<file path="src/rtl/hazard_fwd_unit_pkg.sv">
// Shared types and constants for the hazard/forwarding controller.
package hazard_pkg;

  // One-hot operand selects consumed by the EX-stage forwarding muxes.
  localparam logic [2:0] FWD_IDEX  = 3'b001;
  localparam logic [2:0] FWD_EXMEM = 3'b010;
  localparam logic [2:0] FWD_MEMWB = 3'b100;

  // Destination and control bits of one pipeline slot.
  typedef struct packed {
    logic [4:0] dst;
    logic       wr;
    logic       mr;
  } pipe_slot_t;

  typedef enum logic [1:0] {
    RUN,
    STALL,
    FLUSH,
    FREEZE
  } hz_mode_t;

  // A later slot supplies the operand only if it writes a nonzero register that the
  // consumer actually reads.
  function automatic logic src_hit(logic [4:0] dst, logic wr, logic [4:0] src, logic rd);
    return wr && (dst != 5'd0) && (dst == src) && rd;
  endfunction

endpackage

</file>
<file path="src/rtl/hazard_fwd_unit_if.sv">
// Pipeline-side signal bundle of the hazard/forwarding controller.
interface hazard_fwd_if #(
  parameter int unsigned CNT_W = 16
);
  logic [4:0]       id_rs;
  logic [4:0]       id_rt;
  logic             id_reads_rs;
  logic             id_reads_rt;
  logic             id_reg_write;
  logic             id_mem_read;
  logic [4:0]       ex_reg_dest;
  logic             flush;
  logic             mem_busy;
  logic [2:0]       fwdA;
  logic [2:0]       fwdB;
  logic             pc_write;
  logic             if_id_write;
  logic             if_id_flush;
  logic             id_ex_bubble;
  logic             pipe_en;
  logic [CNT_W-1:0] stall_cycles;
  logic [CNT_W-1:0] flush_cycles;

  // Pipeline datapath side.
  modport master (
    output id_rs, id_rt, id_reads_rs, id_reads_rt, id_reg_write, id_mem_read,
    output ex_reg_dest, flush, mem_busy,
    input  fwdA, fwdB, pc_write, if_id_write, if_id_flush, id_ex_bubble, pipe_en,
    input  stall_cycles, flush_cycles
  );

  // Hazard unit side.
  modport slave (
    input  id_rs, id_rt, id_reads_rs, id_reads_rt, id_reg_write, id_mem_read,
    input  ex_reg_dest, flush, mem_busy,
    output fwdA, fwdB, pc_write, if_id_write, if_id_flush, id_ex_bubble, pipe_en,
    output stall_cycles, flush_cycles
  );
endinterface

</file>
<file path="src/rtl/hazard_fwd_unit_fwd_select.sv">
// Forwarding select for one EX operand: EX_MEM beats MEM_WB, register 0 never forwards.
module fwd_select
  import hazard_pkg::*;
(
  input  logic [4:0] src_i,
  input  logic       src_rd_i,
  input  logic [4:0] mem_dst_i,
  input  logic       mem_wr_i,
  input  logic [4:0] wb_dst_i,
  input  logic       wb_wr_i,
  output logic [2:0] fwd_o
);

  logic mem_hit;
  logic wb_hit;

  assign mem_hit = src_hit(mem_dst_i, mem_wr_i, src_i, src_rd_i);
  assign wb_hit  = src_hit(wb_dst_i, wb_wr_i, src_i, src_rd_i);

  // Priority encode into a one-hot select; the default keeps it one-hot.
  always_comb begin
    fwd_o = FWD_IDEX;
    if (mem_hit) begin
      fwd_o = FWD_EXMEM;
    end else if (wb_hit) begin
      fwd_o = FWD_MEMWB;
    end
  end

endmodule

</file>
<file path="src/rtl/hazard_fwd_unit.sv">
// Hazard detection and forwarding controller for the five-stage pipeline. Keeps a shadow
// copy of EX/MEM/WB destinations, drives forwarding selects, load-use stall, flush and
// memory-busy freeze, and counts stall/flush cycles.
module hazard_fwd_unit
  import hazard_pkg::*;
#(
  parameter int unsigned CNT_W = 16
) (
  input logic             clk,
  input logic             rst,
  hazard_fwd_if.slave     bus
);

  // EX slot shadow.
  logic [4:0]       ex_rs_q, ex_rt_q;
  logic             ex_rd_rs_q, ex_rd_rt_q, ex_wr_q, ex_mr_q;
  // MEM and WB slot shadows.
  logic [4:0]       mem_dst_q, wb_dst_q;
  logic             mem_wr_q, wb_wr_q;
  logic [CNT_W-1:0] stall_q, flush_q;

  pipe_slot_t ex_view;
  logic       lu;
  hz_mode_t   mode;
  logic       pc_write, if_id_write, if_id_flush, id_ex_bubble, pipe_en;

  // EX destination comes from the RegDst mux, control bits from the shadow.
  assign ex_view = '{dst: bus.ex_reg_dest, wr: ex_wr_q, mr: ex_mr_q};

  assign lu = ex_view.mr && (ex_view.dst != 5'd0) &&
              ((bus.id_reads_rs && (bus.id_rs == ex_view.dst)) ||
               (bus.id_reads_rt && (bus.id_rt == ex_view.dst)));

  // Mode priority: freeze, then flush (discards the ID instruction), then load-use stall.
  always_comb begin
    mode = RUN;
    if (bus.mem_busy) begin
      mode = FREEZE;
    end else if (bus.flush) begin
      mode = FLUSH;
    end else if (lu) begin
      mode = STALL;
    end
  end

  // Decode the mode into pipeline enables.
  always_comb begin
    pc_write     = 1'b1;
    if_id_write  = 1'b1;
    if_id_flush  = 1'b0;
    id_ex_bubble = 1'b0;
    pipe_en      = 1'b1;
    unique case (mode)
      FREEZE: begin
        pc_write    = 1'b0;
        if_id_write = 1'b0;
        pipe_en     = 1'b0;
      end
      FLUSH: begin
        if_id_flush  = 1'b1;
        id_ex_bubble = 1'b1;
      end
      STALL: begin
        pc_write     = 1'b0;
        if_id_write  = 1'b0;
        id_ex_bubble = 1'b1;
      end
      default: ;
    endcase
  end

  // Advance the shadow pipeline in step with the real pipeline registers.
  always_ff @(posedge clk or posedge rst) begin
    if (rst) begin
      ex_rs_q    <= 5'd0;
      ex_rt_q    <= 5'd0;
      ex_rd_rs_q <= 1'b0;
      ex_rd_rt_q <= 1'b0;
      ex_wr_q    <= 1'b0;
      ex_mr_q    <= 1'b0;
      mem_dst_q  <= 5'd0;
      mem_wr_q   <= 1'b0;
      wb_dst_q   <= 5'd0;
      wb_wr_q    <= 1'b0;
    end else if (pipe_en) begin
      if (id_ex_bubble) begin
        ex_rs_q    <= 5'd0;
        ex_rt_q    <= 5'd0;
        ex_rd_rs_q <= 1'b0;
        ex_rd_rt_q <= 1'b0;
        ex_wr_q    <= 1'b0;
        ex_mr_q    <= 1'b0;
      end else begin
        ex_rs_q    <= bus.id_rs;
        ex_rt_q    <= bus.id_rt;
        ex_rd_rs_q <= bus.id_reads_rs;
        ex_rd_rt_q <= bus.id_reads_rt;
        ex_wr_q    <= bus.id_reg_write;
        ex_mr_q    <= bus.id_mem_read;
      end
      mem_dst_q <= ex_view.dst;
      mem_wr_q  <= ex_view.wr;
      wb_dst_q  <= mem_dst_q;
      wb_wr_q   <= mem_wr_q;
    end
  end

  // Saturating stall/flush counters; freeze cycles are never in STALL or FLUSH mode.
  always_ff @(posedge clk or posedge rst) begin
    if (rst) begin
      stall_q <= '0;
      flush_q <= '0;
    end else begin
      if (mode == STALL && stall_q != '1) begin
        stall_q <= stall_q + CNT_W'(1);
      end
      if (mode == FLUSH && flush_q != '1) begin
        flush_q <= flush_q + CNT_W'(1);
      end
    end
  end

  fwd_select u_fwd_a (
    .src_i     (ex_rs_q),
    .src_rd_i  (ex_rd_rs_q),
    .mem_dst_i (mem_dst_q),
    .mem_wr_i  (mem_wr_q),
    .wb_dst_i  (wb_dst_q),
    .wb_wr_i   (wb_wr_q),
    .fwd_o     (bus.fwdA)
  );

  fwd_select u_fwd_b (
    .src_i     (ex_rt_q),
    .src_rd_i  (ex_rd_rt_q),
    .mem_dst_i (mem_dst_q),
    .mem_wr_i  (mem_wr_q),
    .wb_dst_i  (wb_dst_q),
    .wb_wr_i   (wb_wr_q),
    .fwd_o     (bus.fwdB)
  );

  assign bus.pc_write     = pc_write;
  assign bus.if_id_write  = if_id_write;
  assign bus.if_id_flush  = if_id_flush;
  assign bus.id_ex_bubble = id_ex_bubble;
  assign bus.pipe_en      = pipe_en;
  assign bus.stall_cycles = stall_q;
  assign bus.flush_cycles = flush_q;

endmodule
</file>
<file path="src/flat_wrapper.sv">
// flat-port wrapper written by rule: the top's interface ports become plain ports
module hazard_fwd_unit_flat import hazard_pkg::*;
#(
  parameter int unsigned CNT_W = 16
)
  (clk, rst, bus_id_rs, bus_id_rt, bus_id_reads_rs, bus_id_reads_rt, bus_id_reg_write, bus_id_mem_read, bus_ex_reg_dest, bus_flush, bus_mem_busy, bus_fwdA, bus_fwdB, bus_pc_write, bus_if_id_write, bus_if_id_flush, bus_id_ex_bubble, bus_pipe_en, bus_stall_cycles, bus_flush_cycles);
  hazard_fwd_if #(.CNT_W(CNT_W)) bus_i ();
  input logic clk;
  input logic rst;
  input wire logic [$bits(bus_i.id_rs)-1:0] bus_id_rs;
  input wire logic [$bits(bus_i.id_rt)-1:0] bus_id_rt;
  input wire logic [$bits(bus_i.id_reads_rs)-1:0] bus_id_reads_rs;
  input wire logic [$bits(bus_i.id_reads_rt)-1:0] bus_id_reads_rt;
  input wire logic [$bits(bus_i.id_reg_write)-1:0] bus_id_reg_write;
  input wire logic [$bits(bus_i.id_mem_read)-1:0] bus_id_mem_read;
  input wire logic [$bits(bus_i.ex_reg_dest)-1:0] bus_ex_reg_dest;
  input wire logic [$bits(bus_i.flush)-1:0] bus_flush;
  input wire logic [$bits(bus_i.mem_busy)-1:0] bus_mem_busy;
  output wire logic [$bits(bus_i.fwdA)-1:0] bus_fwdA;
  output wire logic [$bits(bus_i.fwdB)-1:0] bus_fwdB;
  output wire logic [$bits(bus_i.pc_write)-1:0] bus_pc_write;
  output wire logic [$bits(bus_i.if_id_write)-1:0] bus_if_id_write;
  output wire logic [$bits(bus_i.if_id_flush)-1:0] bus_if_id_flush;
  output wire logic [$bits(bus_i.id_ex_bubble)-1:0] bus_id_ex_bubble;
  output wire logic [$bits(bus_i.pipe_en)-1:0] bus_pipe_en;
  output wire logic [$bits(bus_i.stall_cycles)-1:0] bus_stall_cycles;
  output wire logic [$bits(bus_i.flush_cycles)-1:0] bus_flush_cycles;
  assign bus_i.id_rs = bus_id_rs;
  assign bus_i.id_rt = bus_id_rt;
  assign bus_i.id_reads_rs = bus_id_reads_rs;
  assign bus_i.id_reads_rt = bus_id_reads_rt;
  assign bus_i.id_reg_write = bus_id_reg_write;
  assign bus_i.id_mem_read = bus_id_mem_read;
  assign bus_i.ex_reg_dest = bus_ex_reg_dest;
  assign bus_i.flush = bus_flush;
  assign bus_i.mem_busy = bus_mem_busy;
  assign bus_fwdA = bus_i.fwdA;
  assign bus_fwdB = bus_i.fwdB;
  assign bus_pc_write = bus_i.pc_write;
  assign bus_if_id_write = bus_i.if_id_write;
  assign bus_if_id_flush = bus_i.if_id_flush;
  assign bus_id_ex_bubble = bus_i.id_ex_bubble;
  assign bus_pipe_en = bus_i.pipe_en;
  assign bus_stall_cycles = bus_i.stall_cycles;
  assign bus_flush_cycles = bus_i.flush_cycles;
  hazard_fwd_unit #(.CNT_W(CNT_W)) u_core (.clk(clk), .rst(rst), .bus(bus_i));
endmodule
</file>
<file path="config.mk">
export PLATFORM = ihp-sg13g2
export DESIGN_NAME = hazard_fwd_unit_flat
export DESIGN_NICKNAME = d
export VERILOG_FILES = /design/src/rtl/hazard_fwd_unit_pkg.sv /design/src/rtl/hazard_fwd_unit_if.sv /design/src/rtl/hazard_fwd_unit_fwd_select.sv /design/src/rtl/hazard_fwd_unit.sv /design/src/flat_wrapper.sv
export SDC_FILE = /design/constraint.sdc
export NUM_CORES = 1
export LEC_CHECK = 0
export ABC_CLOCK_PERIOD_IN_PS = 1500
export BUFFER_PORTS_ARGS = -buffer_cell sg13g2_buf_2
export CORE_ASPECT_RATIO = 1.1
export CORE_MARGIN = 25
export CORE_UTILIZATION = 55
export DETAILED_ROUTE_END_ITERATION = 8
export PLACE_DENSITY = 0.81
export REMOVE_ABC_BUFFERS = 1
export SLEW_MARGIN = 15
export SYNTH_ARGS = -nofsm -noshare
export SYNTH_HDL_FRONTEND = slang
export SYNTH_SLANG_ARGS = --single-unit
</file>
<file path="constraint.sdc">
create_clock -name clk -period 1.5 [get_ports clk]
set_input_delay 0.075 -clock clk [delete_from_list [all_inputs] [get_ports clk]]
set_output_delay 0.075 -clock clk [all_outputs]
set_load 0.02 [all_outputs]
</file>
==> results.sh, run 1 <==
export IMPL_r2r_start="u_core.bus.stall_cycles[0]"
export IMPL_gr_total_overflow=0
export IMPL_core_area_sq_mm=0.00960
export IMPL_dieArea_sq_mm=0.0223
export IMPL_cp_slowest_cell="dlygate4sd3_1"
export IMPL_worstSetupPathDepth=10
export IMPL_die_w_um=145
export IMPL_yosysSeqAreaShare_pct=52.3
export IMPL_startpoint_type="input pin"
export IMPL_cts_buffers=17
export IMPL_clockBufferDepth=2
export IMPL_reg2reg_depth=5
export IMPL_start_util_pct=56.6
export IMPL_area_delta_synth_final_pct=27.4
export IMPL_path_delay_family="buffers and inverters"
export IMPL_fmax_mhz=694
export IMPL_routed_via_density=5.93
export IMPL_hp_class="input pin to async pin"
export IMPL_drtIter0Drc=144
export IMPL_synth_seq_cells=58
export IMPL_synth_cells=304
export IMPL_cts_root_buffer="buf_4"
export IMPL_setup_viol_count_final=0
export IMPL_yosys_warnings=1
export IMPL_synth_flop_cell="dfrbpq_1"
export IMPL_fp_dieH_um=154
export IMPL_insertion_delay_ns=0.32
export IMPL_worstSetupPathType="input pin to register"
export IMPL_grt_pass1_vias=2596
export IMPL_antenna_cells=0
export IMPL_cts_sinks=58
export IMPL_outcome="complete, but fails checks"
export IMPL_critical_path_buf_inv_count=5
export IMPL_wl_mm=11.4
export IMPL_crit_chain="dlygate4sd3_1, buf_2, xor2_1, nor4_2, a22oi_1, buf_1, buf_1, o21ai_1, buf_1, o21ai_1"
export IMPL_fillers=426
export IMPL_drive_gt1_share_pct=20.5
export IMPL_postLayoutCoreUtil_pct=72.1
export IMPL_gr_usage_all_layers_pct=7.18
export IMPL_cts_htree_levels=4
export IMPL_place_congestion=0.508
export IMPL_leakage_uw=0.219
export IMPL_drv_cap=0
export IMPL_path_clk_slew_ns=0.03
export IMPL_taps=0
export IMPL_place_area_sq_mm=0.00614
export IMPL_grt_pass1_wl_mm=17.8
export IMPL_finalHoldViolCount=0
export IMPL_dr_pass1_iters=4
export IMPL_hpwl_mm=8.62
export IMPL_ant_nets=0
export IMPL_tightest_slew_ns=0.273
export IMPL_fin_tns_setup_ns=0
export IMPL_end_kind="register"
export IMPL_fin_nets=453
export IMPL_setup_ws_ns=0.0597
export IMPL_max_slew_margin_pct=89.1
export IMPL_rows=27
export IMPL_multiInputGateArea_sq_mm=0.00238
export IMPL_crit_path_max_fanout=7
export IMPL_io_pin_count=66
export IMPL_seqCellArea_sq_mm=0.00284
export IMPL_fin_cells=434
export IMPL_violations="fanout limit"
export IMPL_drc=0
export IMPL_fin_crit_ns=1.44
export IMPL_worstPathArrival_ns=1.63
export IMPL_syn_area_sq_mm=0.00544
export IMPL_io_buffer_count=65
export IMPL_finClkSkew_ns=0.00226
export IMPL_path_common_cell="buf_1"
export IMPL_cts_tree="done"
export IMPL_syn_avg_cell_area_sq_um=17.9
export IMPL_drv_fanout=1
export IMPL_wl_per_cell_um=26.3
export IMPL_slew_viol_final=0
export IMPL_dp_cells=388
export IMPL_antenna_found_initial=0
export IMPL_synth_distinct_cells=29
export IMPL_vias=2572
export IMPL_ir_worst_vdd_uv=3680
export IMPL_fin_crit_sh_pct=96.0
export IMPL_cp_startpoint="bus_id_rs[0]"
export IMPL_postLayoutCellArea_sq_mm=0.00693
export IMPL_slowest_delay_ns=0.36
export IMPL_grt_max_degree=17
export IMPL_dp_slack_ns=0.193
export IMPL_p_per_area_mw_per_mm2=591
export IMPL_worstPathRequired_ns=1.69
flip-flops by register name, indices dropped and copies added, names as in the netlist:
name,cells
u_core.ex_rt_q,5
u_core.bus.flush_cycles,16
u_core.ex_rs_q,5
u_core.ex_wr_q,1
u_core.wb_dst_q,5
u_core.ex_rd_rt_q,1
u_core.ex_mr_q,1
u_core.ex_rd_rs_q,1
u_core.mem_wr_q,1
u_core.bus.stall_cycles,16
u_core.mem_dst_q,5
u_core.wb_wr_q,1
routing by layer:
metal	vias up	part of all wire [%]	wire, um	GRT usage (%)
Metal1	1336	-	-	-
Metal4	2	4.2	475	0.0615
Metal5	-	0.22	25	0
Metal2	1145	57	6470	19.9
Metal3	89	39	4440	10.0
area by class of cell:
cell class                      instances  share of cell area, %
Clock buffer                           17                   5.66
Timing Repair Buffer                  117                   16.5
Sequential cell                        58                   41.0
Multi-Input combinational cell        211                   34.4
Clock inverter                          6                  0.472
Inverter                               25                   1.96
cells in the final DEF, fill, tap and decap left out:
cell	synthesis	final
a21o_1	3	3
a21oi_1	13	13
a22oi_1	1	1
and2_1	5	5
and3_1	4	4
and4_1	2	2
buf_1	6	32
buf_2	2	66
buf_4	1	1
buf_8	1	16
dfrbpq_1	58	58
dlygate4sd3_1	0	19
inv_1	25	31
mux2_1	13	13
nand2_1	30	30
nand2b_1	2	2
nand3_1	10	10
nand4_1	12	12
nor2_1	10	9
nor2_2	0	1
nor2b_1	4	4
nor3_1	16	15
nor3_2	1	2
nor4_1	9	8
nor4_2	2	3
o21ai_1	19	19
or2_1	1	1
or3_1	1	1
or4_1	2	2
xnor2_1	27	27
xor2_1	24	24
final timing paths:
kind,to,slack (ns)
worst max register to register,u_core.bus.stall_cycles[14],0.19
max in group asynchronous,u_core.bus.stall_cycles[10],0.95
worst max-delay path,u_core.ex_rs_q[2],0.06
worst min-delay path,u_core.bus.flush_cycles[1],0.03
worst min register to register,u_core.bus.stall_cycles[2],0.29
min in group clk,u_core.bus.stall_cycles[11],0.09
stage by stage:
step / hold slack (ns) / total power, uW
after floorplan: 0.156 / 2630
after global placement: 0.259 / 2810
after detailed placement: 0.264 / 2820
after CTS: 0.0106 / 4110
after global routing: 0.00579 / 4250
final: 0.0260 / 4090
cell usage after synthesis, drive strengths merged (3+ instances only):
cell	instances	area, sq um
xor2	24	348
and2	5	45.4
nor2b	4	36.3
nand4	12	131
o21ai	19	172
nand2	30	218
and3	4	50.8
mux2	13	236
a21oi	13	118
nor4	11	142
nor2	10	72.6
a21o	3	38.1
xnor2	27	392
dfrbpq	58	2840
nor3	17	161
buf	10	99.8
nand3	10	90.7
inv	25	136
what timing repair did:
item                       CTS  global route
resized for setup            0             4
hold buffers                19             0
setup endpoints to repair    0             3
setup buffers                0             4
hold endpoints to repair    19             0
power breakdown:
group / switching (uW) / internal (uW)
Sequential: 113 / 2270
Combinational: 242 / 216
Clock: 436 / 812
Total: 791 / 3300
logic make-up (layout without fill, tap and decap cells):
logic type	after synthesis	count (layout)	share of synthesized area [%]
AND/OR/NAND/NOR	111	111	19.2
multiplexers	13	13	4.34
flip-flops	58	58	52.3
AO/OA/AOI/OAI	36	36	6.24
buffers and inverters	35	165	4.34
XOR/XNOR	51	51	13.6
Note: power is estimated with default switching activity, not from simulation.
==> inputs of run 2 (changes only) <==
- SKIP_LAST_GASP: default -> 1
- SYNTH_HIERARCHICAL: default -> 1
==> results.sh, run 2 <==
export IMPL_outcome="complete, but fails checks"
export IMPL_violations="fanout limit"
export IMPL_fin_cells=425
export IMPL_startpoint_type="input pin"
export IMPL_synth_compound_area_share_pct=4.84
export IMPL_io_buffer_count=65
export IMPL_dr_pass1_iters=4
export IMPL_ant_nets=0
export IMPL_synth_simple_area_share_pct=20.5
export IMPL_grt_pass1_vias=2634
export IMPL_wl_mm=11.2
export IMPL_syn_area_sq_mm=0.00550
export IMPL_cts_root_buffer="buf_4"
export IMPL_hp_class="input pin to async pin"
export IMPL_end_kind="output port"
export IMPL_synth_top_cell_by_area="dfrbpq_1"
export IMPL_vias=2628
export IMPL_core_area_sq_mm=0.00965
export IMPL_rsz0062_at_grt="false"
export IMPL_synth_comb_area_leader="simple AND/OR/NAND/NOR gates"
export IMPL_fin_tns_setup_ns=0
export IMPL_dieArea_sq_mm=0.0225
export IMPL_ys_top_cells_by_count="dfrbpq_1, nand2_1, xor2_1, inv_1, xnor2_1"
export IMPL_place_area_sq_mm=0.00613
export IMPL_gr_total_overflow=0
export IMPL_wl_per_cell_um=26.5
export IMPL_finalHoldViolCount=0
export IMPL_gr_usage_all_layers_pct=7.10
export IMPL_fin_crit_ns=1.39
export IMPL_synth_area_mux_share_pct=4.94
export IMPL_fin_nets=444
export IMPL_cts_htree_levels=4
export IMPL_grt_pass1_wl_mm=17.7
export IMPL_worstPathRequired_ns=1.42
export IMPL_io_pin_count=66
export IMPL_final_common_cell="buf_2"
export IMPL_syn_avg_cell_area_sq_um=17.9
export IMPL_yosys_warnings=6
export IMPL_fin_crit_sh_pct=92.5
export IMPL_drv_cap=0
export IMPL_grt_max_degree=17
export IMPL_die_w_um=145
export IMPL_drtIter0Drc=189
export IMPL_start_util_pct=57.0
export IMPL_worstPathArrival_ns=1.31
export IMPL_crit_path_max_fanout=7
export IMPL_place_congestion=0.548
export IMPL_slew_viol_final=0
export IMPL_tightest_slew_ns=0.357
export IMPL_postLayoutCellArea_sq_mm=0.00687
export IMPL_rows=27
export IMPL_ys_top_cells_by_area="dfrbpq_1, xor2_1, xnor2_1"
export IMPL_p_per_area_mw_per_mm2=590
export IMPL_drc=0
export IMPL_area_delta_synth_final_pct=24.9
export IMPL_hpwl_mm=8.46
export IMPL_antenna_found_initial=0
export IMPL_drive_gt1_share_pct=20.2
export IMPL_insertion_delay_ns=0.33
export IMPL_routed_via_density=6.18
export IMPL_cts_sinks=58
export IMPL_yosysSeqAreaShare_pct=51.6
export IMPL_ir_worst_vdd_uv=3800
export IMPL_setup_viol_count_final=0
export IMPL_fmax_mhz=721
export IMPL_postLayoutCoreUtil_pct=71.2
export IMPL_cts_buffers=17
export IMPL_synth_most_common_cell="dfrbpq_1"
export IMPL_clockBufferDepth=2
export IMPL_finClkSkew_ns=0.00311
export IMPL_leakage_uw=0.224
export IMPL_postCtsSetupBuffers=0
export IMPL_fp_dieH_um=155
export IMPL_worstSetupPathType="input pin to output port"
export IMPL_dp_cells=383
export IMPL_synth_seq_cells=58
export IMPL_synthXorXnorAreaFrac_pct=13.4
export IMPL_final_cell_mix="buf_2, dfrbpq_1, inv_1"
export IMPL_taps=0
export IMPL_synth_flop_cell="dfrbpq_1"
export IMPL_power_uw=4060
export IMPL_synth_distinct_cells=29
export IMPL_netlist_area_leader_share_pct=51.6
export IMPL_synth_cells=308
export IMPL_drv_fanout=1
export IMPL_max_slew_margin_pct=85.7
export IMPL_path_clk_slew_ns=0.03
export IMPL_antenna_cells=0
export IMPL_cts_tree="done"
run 2: changes by cell type after synthesis, sizes merged, moves of 3 or more:
cell and change:
nand2b +4, xor2 +6, nor4 +4, nor3 -3, a21oi -8, nand3 +6
and3 -4, and2 -4, xnor2 -6
run 2: metal layers:
metal / vias up / track usage, % / wire, um
Metal2: 1216 / 20.5 / 6680
Metal4: 0 / 0.388 / 443
Metal3: 83 / 9.03 / 4130
Metal1: 1329 / - / -
Metal5: - / 0 / 0
run 2: per-stage QoR:
| stage | setup slack (ns) | hold WS [ns] |
|---|---|---|
| 3_3_place_gp | 0.201 | 0.262 |
| 4_1_cts | 0.0505 | 0.0753 |
| 2_1_floorplan | 0.139 | 0.171 |
| 6_report | 0.113 | 0.0789 |
| 5_1_grt | 0.00533 | 0.0793 |
| 3_5_place_dp | 0.103 | 0.265 |
run 2: logic make-up (layout without fill, tap and decap cells):
logic type             after synthesis  count (layout)
AO/OA/AOI/OAI                       28              28
AND/OR/NAND/NOR                    119             119
multiplexers                        15              15
XOR/XNOR                            51              51
flip-flops                          58              58
buffers and inverters               37             154
run 2: what timing repair did:
item,in CTS,in global routing
endpoints found under the setup margin,0,3
endpoints found under the hold margin,19,0
hold buffers,19,0
gates resized for setup,0,1
run 2: critical path, stage by stage:
cell           delay [ns]
dlygate4sd3_1        0.34
buf_2                0.09
xor2_1               0.10
nor2_1               0.05
a22oi_1              0.25
nor3_2               0.14
nor2_1               0.12
buf_2                0.14
run 2: area by class of cell:
class                           count  area, sq um
Multi-Input combinational cell    213         2410
Inverter                           26          142
Clock buffer                       17          392
Clock inverter                      6         32.7
Fill cell                         419         2780
Sequential cell                    58         2840
Timing Repair Buffer              105         1050
run 2: worst paths after layout:
kind,to,depth (start not counted),slack [ns],from
hold reg to reg,u_core/ex_wr_q,2,0.29,u_core/ex_wr_q
setup reg to reg,u_core/bus.stall_cycles[6],5,0.13,u_core/bus.stall_cycles[3]
min in group clk,u_core/bus.flush_cycles[7],4,0.09,bus_flush
hold / removal,u_core/bus.flush_cycles[6],2,0.08,rst
max in group asynchronous,u_core/bus.stall_cycles[10],4,0.95,rst
setup / recovery,bus_if_id_write,8,0.11,bus_id_rt[3]
run 2: power breakdown:
group,internal [uW],switching (uW)
sequential,2270,122
combinational,209,209
clock,813,435
total,3290,766
==> inputs of run 3 (changes only) <==
- ABC_CLOCK_PERIOD_IN_PS: 1500 -> 1300
- clock period: 1.5 -> 1.3 ns (I/O delays scaled with it)
==> results.sh, run 3 (synthesized netlist as in run 2, its figures left out) <==
export IMPL_taps=0
export IMPL_drc=0
export IMPL_dr_pass1_iters=4
export IMPL_place_area_sq_mm=0.00627
export IMPL_drtIter0Drc=270
export IMPL_metal2Wirelength_mm=7.08
export IMPL_gr_usage_all_layers_pct=7.75
export IMPL_path_delay_family="simple AND/OR/NAND/NOR gates"
export IMPL_wl_metal4_um=751
export IMPL_hpwl_mm=8.85
export IMPL_dieArea_sq_mm=0.0225
export IMPL_r2r_start="u_core/bus.stall_cycles[3]"
export IMPL_area_delta_synth_final_pct=28.3
export IMPL_cts_htree_levels=4
export IMPL_wl_mm=12.4
export IMPL_cts_buffers=17
export IMPL_finClkSkew_ns=0.00379
export IMPL_slowest_delay_ns=0.25
export IMPL_postLayoutCellArea_sq_mm=0.00707
export IMPL_hold_path_end="u_core/bus.flush_cycles[7]"
export IMPL_ant_nets=0
export IMPL_clockBufferDepth=2
export IMPL_path_clk_slew_ns=0.03
export IMPL_antenna_found_initial=0
export IMPL_final_common_cell="buf_2"
export IMPL_antenna_cells=0
export IMPL_grt_pass1_vias=2736
export IMPL_drive_gt1_share_pct=23.5
export IMPL_routed_via_density=6.12
export IMPL_crit_chain="nand4_1, nor4_2, a21o_1, nor4_1, xor2_1"
export IMPL_setup_viol_count_final=0
export IMPL_die_w_um=145
export IMPL_startpoint_type="register"
export IMPL_fin_nets=461
export IMPL_slew_viol_final=0
export IMPL_drv_cap=0
export IMPL_outcome="complete, but fails checks"
export IMPL_cts_tree="done"
export IMPL_fin_crit_sh_pct=92.4
export IMPL_reg2reg_slack_ns=0.1
export IMPL_grt_pass1_wl_mm=19.4
export IMPL_finalHoldViolCount=0
export IMPL_cts_root_buffer="buf_4"
export IMPL_crit_path_max_fanout=8
export IMPL_p_per_area_mw_per_mm2=673
export IMPL_core_area_sq_mm=0.00965
export IMPL_reg2reg_depth=5
export IMPL_rows=27
export IMPL_io_pin_count=66
export IMPL_fmax_mhz=832
export IMPL_wl_per_cell_um=28.0
export IMPL_max_slew_margin_pct=87.8
export IMPL_highest_layer="Metal4"
export IMPL_final_cell_mix="buf_2, dfrbpq_1, buf_1"
export IMPL_leakage_uw=0.216
export IMPL_violations="fanout limit"
export IMPL_vias=2706
export IMPL_worstSetupPathDepth=5
export IMPL_rsz0062_at_grt="true"
export IMPL_ir_worst_vdd_uv=30200
export IMPL_fillers=411
export IMPL_cp_slowest_cell="a21o_1"
export IMPL_tightest_slew_ns=0.307
export IMPL_worstSetupPathType="register to register"
export IMPL_grt_max_degree=17
export IMPL_worstPathRequired_ns=1.50
export IMPL_gr_total_overflow=0
export IMPL_hold_depth=4
export IMPL_cts_sinks=58
export IMPL_io_buffer_count=65
export IMPL_fin_crit_ns=1.20
export IMPL_wl_metal3_mm=4.56
export IMPL_drv_fanout=1
export IMPL_place_congestion=0.529
export IMPL_worstPathArrival_ns=1.40
export IMPL_postLayoutCoreUtil_pct=73.2
export IMPL_end_kind="register"
export IMPL_hp_class="input pin to register"
export IMPL_start_util_pct=57.0
export IMPL_fp_dieH_um=155
export IMPL_insertion_delay_ns=0.33
export IMPL_critical_path_buf_inv_count=0
export IMPL_r2r_end="u_core/bus.stall_cycles[3]"
export IMPL_hp_start="bus_flush"
-- run 3: per-stage QoR --
step	total power (uW)	setup TNS, ns	hold slack, ns	setup slack, ns	std cells
after detailed placement	3250	0	0.254	0.0161	399
after global routing	4920	0	0.0734	0.00274	442
after CTS	4730	0	0.0527	0.0354	441
final	4750	0	0.0732	0.0985	442
after global placement	3230	0	0.247	0.0873	399
after floorplan	3020	-0.711	0.161	-0.0508	297
-- run 3: worst max-delay path by stage --
stage,from,endpoint
CTS,u_core/mem_dst_q[4],bus_fwdB[2]
global route,u_core/bus.stall_cycles[3],u_core/bus.stall_cycles[3]
detailed placement,bus_id_rt[4],u_core/bus.stall_cycles[6]
global placement,bus_ex_reg_dest[1],u_core/bus.stall_cycles[5]
floorplan,bus_id_rt[4],u_core/ex_mr_q
finish,u_core/bus.stall_cycles[3],u_core/bus.stall_cycles[3]
-- run 3: per-layer routing --
metal   up-vias  GRT usage, %
Metal5        -             0
Metal4        0         0.674
Metal3      115          9.87
Metal2     1228          22.1
Metal1     1363             -
-- run 3: what timing repair did --
item / 4_1_cts / 5_1_grt
hold buffers: 19 / 0
gates resized for setup: 0 / 14
endpoints found under the hold margin: 19 / 0
setup endpoints to repair: 0 / 23
setup buffers: 0 / 1
-- run 3: layout make-up --
type                            count  area [sq um]  area share, %
Inverter                           26           142           2.00
Sequential cell                    58          2860           40.5
Timing Repair Buffer              122          1200           17.0
Clock inverter                      6          32.7          0.462
Multi-Input combinational cell    213          2440           34.5
Clock buffer                       17           392           5.55
-- run 3: worst register-to-register path, delay by kind of cell (launching register included) --
kind	cells	stage delay, ns
flops	1	0.19
xor+xnor	1	0.11
simple gates	3	0.53
compound gates	1	0.25
-- run 3: power by group --
group | switching [uW] | internal, uW
sequential | 120 | 2630
clock | 525 | 938
combinational | 284 | 260
